[config.mk]
export PLATFORM = asap7
export DESIGN_NAME = ritc_lane_align_ctrl
export DESIGN_NICKNAME = d
export VERILOG_FILES = /design/src/rtl/ritc_lane_align_ctrl.sv
export SDC_FILE = /design/constraint.sdc
export NUM_CORES = 1
export LEC_CHECK = 0
export ABC_AREA = 1
export ABC_CLOCK_PERIOD_IN_PS = 640
export BUFFER_PORTS_ARGS = -buffer_cell BUFx4_ASAP7_75t_R
export CORE_MARGIN = 1.2
export CORE_UTILIZATION = 55
export CORNER = WC
export CTS_CLUSTER_SIZE = 24
export DETAILED_ROUTE_END_ITERATION = 6
export GPL_TIMING_DRIVEN = 0
export PLACE_DENSITY = 0.88
export SLEW_MARGIN = 15
export SYNTH_ARGS = -nofsm -noshare
export SYNTH_HDL_FRONTEND = slang
export SYNTH_SLANG_ARGS = --single-unit
[constraint.sdc]
# times in ps, capacitances in fF
create_clock -name user_clk_i -period 640 [get_ports user_clk_i]
set_clock_uncertainty 15 [all_clocks]
set_input_delay 96 -clock user_clk_i [delete_from_list [all_inputs] [get_ports user_clk_i]]
set_output_delay 96 -clock user_clk_i [all_outputs]
set_load 1 [all_outputs]
[src/rtl/ritc_lane_align_ctrl.sv]
// RITC input datapath control: disable/reset, manual bitslip and automatic per-lane training.
// Optional debug bus enabled with RITC_ALIGN_DEBUG_EN.
module ritc_lane_align_ctrl #(
  parameter int unsigned NCH           = 6,
  parameter int unsigned NBIT          = 12,
  parameter int unsigned SER_W         = 8,
  parameter logic [SER_W-1:0] TRAIN_PATTERN = 8'hB4,
  parameter int unsigned SETTLE_CYCLES = 16,
  parameter int unsigned MATCH_N       = 4
) (
  input  logic                  user_clk_i,
  input  logic                  user_rst_n_i,
  input  logic                  user_sel_i,
  input  logic [3:0]            user_addr_i,
  input  logic                  user_wr_i,
  input  logic                  user_rd_i,
  input  logic [31:0]           user_dat_i,
  output logic [31:0]           user_dat_o,
  input  logic [SER_W-1:0]      lane_word_i,
  output logic [6:0]            lane_sel_o,
  output logic [NCH*NBIT-1:0]   bitslip_o,
  output logic                  datapath_disable_o,
  output logic                  datapath_reset_o,
  output logic                  busy_o,
  output logic [31:0]           debug_o
);

  localparam int unsigned NLANE = NCH * NBIT;
  localparam int unsigned SET_W = $clog2(SETTLE_CYCLES + 1);
  localparam int unsigned MC_W  = $clog2(MATCH_N + 1);
  localparam int unsigned SL_W  = 4;
  localparam logic [6:0]  LAST_LANE = 7'(NLANE - 1);
  localparam logic [7:0]  NLANE_L   = 8'(NLANE);

  typedef enum logic [2:0] {
    IDLE    = 3'd0,
    SELECT  = 3'd1,
    SETTLE  = 3'd2,
    COMPARE = 3'd3,
    SLIP    = 3'd4,
    NEXT    = 3'd5,
    DONE    = 3'd6
  } state_t;

  state_t             state_q, state_d;
  logic [6:0]         lane_q, lane_d;
  logic [SL_W-1:0]    slip_q, slip_d;
  logic [MC_W-1:0]    match_q, match_d;
  logic [SET_W-1:0]   settle_q, settle_d;
  logic [NLANE-1:0]   lock_q, lock_d;
  logic [7:0]         fail_q, fail_d;
  logic               done_q, done_d;
  logic               all_locked_q, all_locked_d;
  logic [NLANE-1:0]   bitslip_d;
  logic [127:0]       lock_pad;
  logic [31:0]        rdata_c;
  logic               wr0_c, wr1_c, rd_c, busy_c, start_c, abort_c, man_slip_c;
  logic               unused_dat;

  // Register strobes; a reset request outranks a start written in the same word
  assign wr0_c      = user_sel_i & user_wr_i & (user_addr_i == 4'h0);
  assign wr1_c      = user_sel_i & user_wr_i & (user_addr_i == 4'h1);
  assign rd_c       = user_sel_i & user_rd_i;
  assign busy_c     = (state_q != IDLE) && (state_q != DONE);
  assign start_c    = wr0_c & user_dat_i[2] & ~user_dat_i[1] & ~user_dat_i[0];
  assign abort_c    = wr0_c & busy_c & (user_dat_i[0] | user_dat_i[1]);
  assign man_slip_c = wr1_c & user_dat_i[31] & ~busy_c & ({1'b0, user_dat_i[6:0]} < NLANE_L);
  assign unused_dat = ^user_dat_i[30:7];
  assign lock_pad   = 128'(lock_q);

  // Training sequencer: next state and datapath updates
  always_comb begin
    state_d      = state_q;
    lane_d       = lane_q;
    slip_d       = slip_q;
    match_d      = match_q;
    settle_d     = settle_q;
    lock_d       = lock_q;
    fail_d       = fail_q;
    done_d       = done_q;
    all_locked_d = all_locked_q;
    case (state_q)
      IDLE: begin
        if (start_c) begin
          state_d      = SELECT;
          lane_d       = '0;
          lock_d       = '0;
          fail_d       = '0;
          done_d       = 1'b0;
          all_locked_d = 1'b0;
        end
      end
      SELECT: begin
        slip_d   = '0;
        match_d  = '0;
        settle_d = SET_W'(SETTLE_CYCLES);
        state_d  = SETTLE;
      end
      SETTLE: begin
        if (settle_q <= SET_W'(1)) state_d = COMPARE;
        else                       settle_d = settle_q - SET_W'(1);
      end
      COMPARE: begin
        if (lane_word_i == TRAIN_PATTERN) begin
          if (match_q == MC_W'(MATCH_N - 1)) begin
            lock_d[lane_q] = 1'b1;
            state_d        = NEXT;
          end else begin
            match_d = match_q + MC_W'(1);
          end
        end else begin
          match_d = '0;
          if (slip_q == SL_W'(SER_W - 1)) begin
            if (fail_q != 8'hFF) fail_d = fail_q + 8'd1;
            state_d = NEXT;
          end else begin
            state_d = SLIP;
          end
        end
      end
      SLIP: begin
        slip_d   = slip_q + SL_W'(1);
        settle_d = SET_W'(SETTLE_CYCLES);
        state_d  = SETTLE;
      end
      NEXT: begin
        if (lane_q == LAST_LANE) begin
          state_d = DONE;
        end else begin
          lane_d  = lane_q + 7'd1;
          state_d = SELECT;
        end
      end
      DONE: begin
        done_d       = 1'b1;
        all_locked_d = &lock_q;
        state_d      = IDLE;
      end
      default: state_d = IDLE;
    endcase
    if (abort_c) state_d = IDLE;
  end

  // Slip pulse follows the SLIP state; aborting out of a pending SLIP drops it
  always_comb begin
    bitslip_d = '0;
    if (state_d == SLIP)  bitslip_d[lane_d] = 1'b1;
    else if (man_slip_c)  bitslip_d[user_dat_i[6:0]] = 1'b1;
  end

  always_comb begin
    rdata_c = '0;
    case (user_addr_i)
      4'h0: rdata_c = 32'(datapath_disable_o);
      4'h2: rdata_c = {9'd0, lane_q, fail_q, 5'd0, all_locked_q, done_q, busy_c};
      4'h4, 4'h5, 4'h6, 4'h7: rdata_c = lock_pad[{user_addr_i[1:0], 5'd0} +: 32];
      default: rdata_c = '0;
    endcase
  end

  always_ff @(posedge user_clk_i or negedge user_rst_n_i) begin
    if (!user_rst_n_i) begin
      state_q      <= IDLE;
      lane_q       <= '0;
      slip_q       <= '0;
      match_q      <= '0;
      settle_q     <= '0;
      lock_q       <= '0;
      fail_q       <= '0;
      done_q       <= 1'b0;
      all_locked_q <= 1'b0;
    end else begin
      state_q      <= state_d;
      lane_q       <= lane_d;
      slip_q       <= slip_d;
      match_q      <= match_d;
      settle_q     <= settle_d;
      lock_q       <= lock_d;
      fail_q       <= fail_d;
      done_q       <= done_d;
      all_locked_q <= all_locked_d;
    end
  end

  // Registered outputs
  always_ff @(posedge user_clk_i or negedge user_rst_n_i) begin
    if (!user_rst_n_i) begin
      user_dat_o         <= '0;
      lane_sel_o         <= '0;
      bitslip_o          <= '0;
      datapath_disable_o <= 1'b1;
      datapath_reset_o   <= 1'b0;
      busy_o             <= 1'b0;
    end else begin
      user_dat_o         <= rd_c ? rdata_c : 32'd0;
      lane_sel_o         <= lane_d;
      bitslip_o          <= bitslip_d;
      datapath_reset_o   <= wr0_c & user_dat_i[1];
      busy_o             <= (state_d != IDLE) && (state_d != DONE);
      if (wr0_c) datapath_disable_o <= user_dat_i[0];
    end
  end

`ifdef RITC_ALIGN_DEBUG_EN
  always_ff @(posedge user_clk_i or negedge user_rst_n_i) begin
    if (!user_rst_n_i) begin
      debug_o <= '0;
    end else begin
      debug_o <= {3'(state_q), lane_q, 4'(slip_q), 4'(match_q), 8'(lane_word_i),
                  |bitslip_o, busy_o, datapath_reset_o, datapath_disable_o, 2'b00};
    end
  end
`else
  assign debug_o = '0;
`endif

endmodule

==> summary.txt <==
Run status
  – Status: complete, but fails checks
  – Failing checks: negative setup slack

Hold path
  – Min-delay worst type: in2async

Timing
  – Setup-failing EPs final: 12
  – Setup TNS: -39.10 ps
  – Fin crit share: 100.9%
  – RSZ-0062 raised after global routing: yes
  – FMAX: 1.548 GHz
  – Slew Viols, Final: 0
  – Rel. slew slack: about 44%
  – Hold Fails Final Rpt: 0
  – Worst-margin pin slew: around 180 ps
  – Clock period minus worst slack: 646.0 ps
  – Final WS setup: -6.000 ps

Pwr
  – Pleak: 2.448 uW
  – Pwr dens: 3738 nW/um2
  – VDD IR max: just under 2000 uV

Setup path
  – Crit path max-delay family: simple AND/OR/NAND/NOR gates
  – FF-to-FF End: bitslip_o[36]$_DFF_PN0_
  – Crit-path max FO: 9
  – Register-to-register path setup slack: -6 ps
  – CP cell instances: INVx2, NOR3x1, INVx2, OAI21x1, NOR2x1, NOR2x1, NAND2x1, NOR2x1, NAND3x1, NAND2x1
  – Worst r2r path cells: 10
  – CP startpoint kind: flop
  – Critical Path RT: around 760 ps
  – Crit path DAT: 761 ps
  – Critical Path Slowest Stage Cell: DFFASRHQNx1
  – Critical path class: reg2reg
  – WP buf/inv: 2
  – Crit path top cell by count: NOR2x1
  – Worst r2r src: state_q[1]$_DFF_PN0_
  – Worst setup EP type: flop
  – Delay of the slowest cell on the worst path: 131 ps

Placed design
  – Dpl hpwl: 2987 um
  – GPL Wtd Cong: around 0.61
  – PortBufs: between 100 and 150

Synthesis
  – Distinct cell type count after synthesis: 36
  – Synthesized instance count: approximately 1300
  – Yosys reg bits: 211
  – Post-synth top area cell: DFFASRHQNx1
  – Post-Syn Area per Cell: 0.1353 um2
  – Post-synthesis sequential area ratio: a little under half
  – Synth warn: 1
  – Top-area cell type share of the netlist area: 46.51%
  – Synth top area cells: DFFASRHQNx1 47%, NAND2x1 8.2%, INVx1 6.6%
  – Post-Syn Area: 172.0 um2

Finish
  – Layout Nets: around 1700
  – Final core occ: 68.94%
  – Fill count: 1467
  – Seq. cell area: approximately 80 um2
  – # diodes: 0
  – Area occupied by multi-input gates: 72.45 um2
  – Ratio of cells with drive above 1 in the final layout: between 20% and 30%
  – Layout area overhead: 21.94%

Route
  – ANT nets after route: 0
  – DR vias: 12310
  – Drt first pass iters: 4
  – 1st-iter DRT viols: 222
  – Vias per cell: 6.708
  – Final wirelength: 3811 um
  – Avg WL per Cell: about 2.1 um
  – DRC: 0

Flow run
  – Max-cap check violation count: 0

Global route
  – Largest net degree at the start of global routing: 87
  – First-pass GRT wire length: 5854 um
  – Number of global-route vias before repair: 11040
  – Overall fraction of global-route tracks in use: ~11%
  – Congestion Overflow GR: 0

Clock tree
  – Largest buffer count on any clock path: 3
  – # H-tree levels: 1
  – Clock Pin Slew Worst Setup and Hold Paths: 23 ps
  – CTS tree: built
  – CTS root buf: BUFx4
  – Worst skew pair latency: 143 ps
  – Clock sinks: 211
  – Total CTS buffers: 26

Die
  – Die Wd: 20.08 um
  – Boundary Pins: 195
  – Floorplan Core Area: 304.2 um2
  – Starting Density: 56.54%
  – Die H: 20.08 um
  – Rows: 64
  – Die ar.: 403.3 um2
## layer usage
layer	vias up	track usage [%]	wire length [um]
M3	1048	22.44	1842
M7	-	0	0
M4	139	3.499	625
M1	4541	-	-
M2	6581	26.50	1214
M5	0	2.448	129
M6	0	0	0
## worst reg2reg max path, stage by stage, from the launching register on
cell	delay (ps)
DFFASRHQNx1	131
INVx2	38
NOR3x1	44
INVx2	55
OAI21x1	62
NOR2x1	30
NOR2x1	36
NAND2x1	52
NOR2x1	89
NAND3x1	61
NAND2x1	23
## area by class of cell
type                            count  area share [%]
Clock buffer                       45           3.379
Clock inverter                      2         0.06952
Multi-Input combinational cell    695           34.55
Buffer                             94           3.615
Inverter                          269           5.742
Timing Repair Buffer              148           7.661
Tie cell                          243           5.068
Sequential cell                   211           38.14
Tap cell                          128           1.780
## how the worst max path moves through the flow
stage	endpoint	slack (ps)	from	depth (start not counted)
finish	bitslip_o[36]$_DFF_PN0_	-6	state_q[1]$_DFF_PN0_	10
global route	bitslip_o[35]$_DFF_PN0_	-19	state_q[1]$_DFF_PN0_	10
CTS	bitslip_o[39]$_DFF_PN0_	6	state_q[1]$_DFF_PN0_	10
detailed placement	fail_q[4]$_DFFE_PN0P_	-13	user_addr_i[0]	11
global placement	fail_q[4]$_DFFE_PN0P_	-3	user_addr_i[0]	11
floorplan	fail_q[4]$_DFFE_PN0P_	65	state_q[1]$_DFF_PN0_	11
## where the power goes
group	internal (uW)	leakage [uW]	switching (uW)
clock network	165	0.134	107
registers	236	0.452	18.1
logic	82.2	1.86	173
## sequential cells by signal, summed over array words and instances (netlist names)
register            flops
datapath_disable_o      1
user_dat_o             32
state_q                 3
busy_o                  1
slip_q                  4
lane_sel_o              7
fail_q                  8
bitslip_o              72
datapath_reset_o        1
lock_q                 72
match_q                 3
settle_q                5
all_locked_q            1
done_q                  1
## Yosys cell counts, drive strengths merged
master and number:
AND4 7, INV 269, AOI22 1, NOR3 4
NAND3 43, OR4 13, AND5 2, OA21 6
AND3 27, NOR2 70, AOI21 71, TIEHI 1
BUF 94, AO21 46, OAI21 60, OR3 61
NAND2 168, DFFASRHQN 211, TIELO 1, AO22 33
AO32 19, AND2 57, XNOR2 1, XOR2 6
## stage by stage
| step | hold WS [ps] | worst slack (ps) | power (uW) | instance area, um2 | std cells |
|---|---|---|---|---|---|
| 2_1_floorplan | 38.16 | 65.40 | 454.1 | 182.5 | 1512 |
| 3_5_place_dp | 65.77 | -12.72 | 509.8 | 201.4 | 1780 |
| 3_3_place_gp | 65.46 | -3.395 | 504.4 | 200.3 | 1778 |
| 6_report | 9.640 | -6.000 | 783.9 | 209.7 | 1835 |
| 4_1_cts | 1.655 | 5.740 | 779.0 | 208.9 | 1830 |
| 5_1_grt | 3.554 | -18.53 | 806.9 | 209.7 | 1835 |
## cell families (layout without fill, tap and decap cells)
kind of cell / after synthesis / count (layout) / share of synthesized area, %
flip-flops: 211 / 211 / 46.51
AO/OA/AOI/OAI: 236 / 236 / 15.47
other: 2 / 243 / 0.05086
XOR/XNOR: 7 / 7 / 0.6528
buffers and inverters: 363 / 558 / 11.39
AND/OR/NAND/NOR: 452 / 452 / 25.93
## timing repair
action | in CTS | in global routing
hold buffers | 3 | 1
endpoints found under the hold margin | 75 | 1
setup buffers | 0 | 4
setup endpoints to repair | 3 | 47
pin swaps | 0 | 3
## placed cells by master, fill, tap and decap left out, types with 7 or more instances in the layout
cell / netlist / final
NAND2x2: 7 / 8
AND3x1: 27 / 27
BUFx2: 79 / 88
BUFx4: 0 / 140
BUFx6f: 6 / 10
NOR2x1: 65 / 64
INVx2: 8 / 10
AND4x1: 7 / 7
INVx1: 258 / 256
AO22x1: 33 / 33
AO21x1: 46 / 46
AND2x2: 56 / 56
NAND2x1: 161 / 160
TIELOx1: 1 / 32
OR4x1: 13 / 13
NAND3x1: 41 / 41
AO32x1: 19 / 19
TIEHIx1: 1 / 211
OR3x1: 61 / 61
AOI21x1: 71 / 71
BUFx8: 0 / 31
OAI21x1: 60 / 60
DFFASRHQNx1: 211 / 211
(Power assumes the default switching activity.)
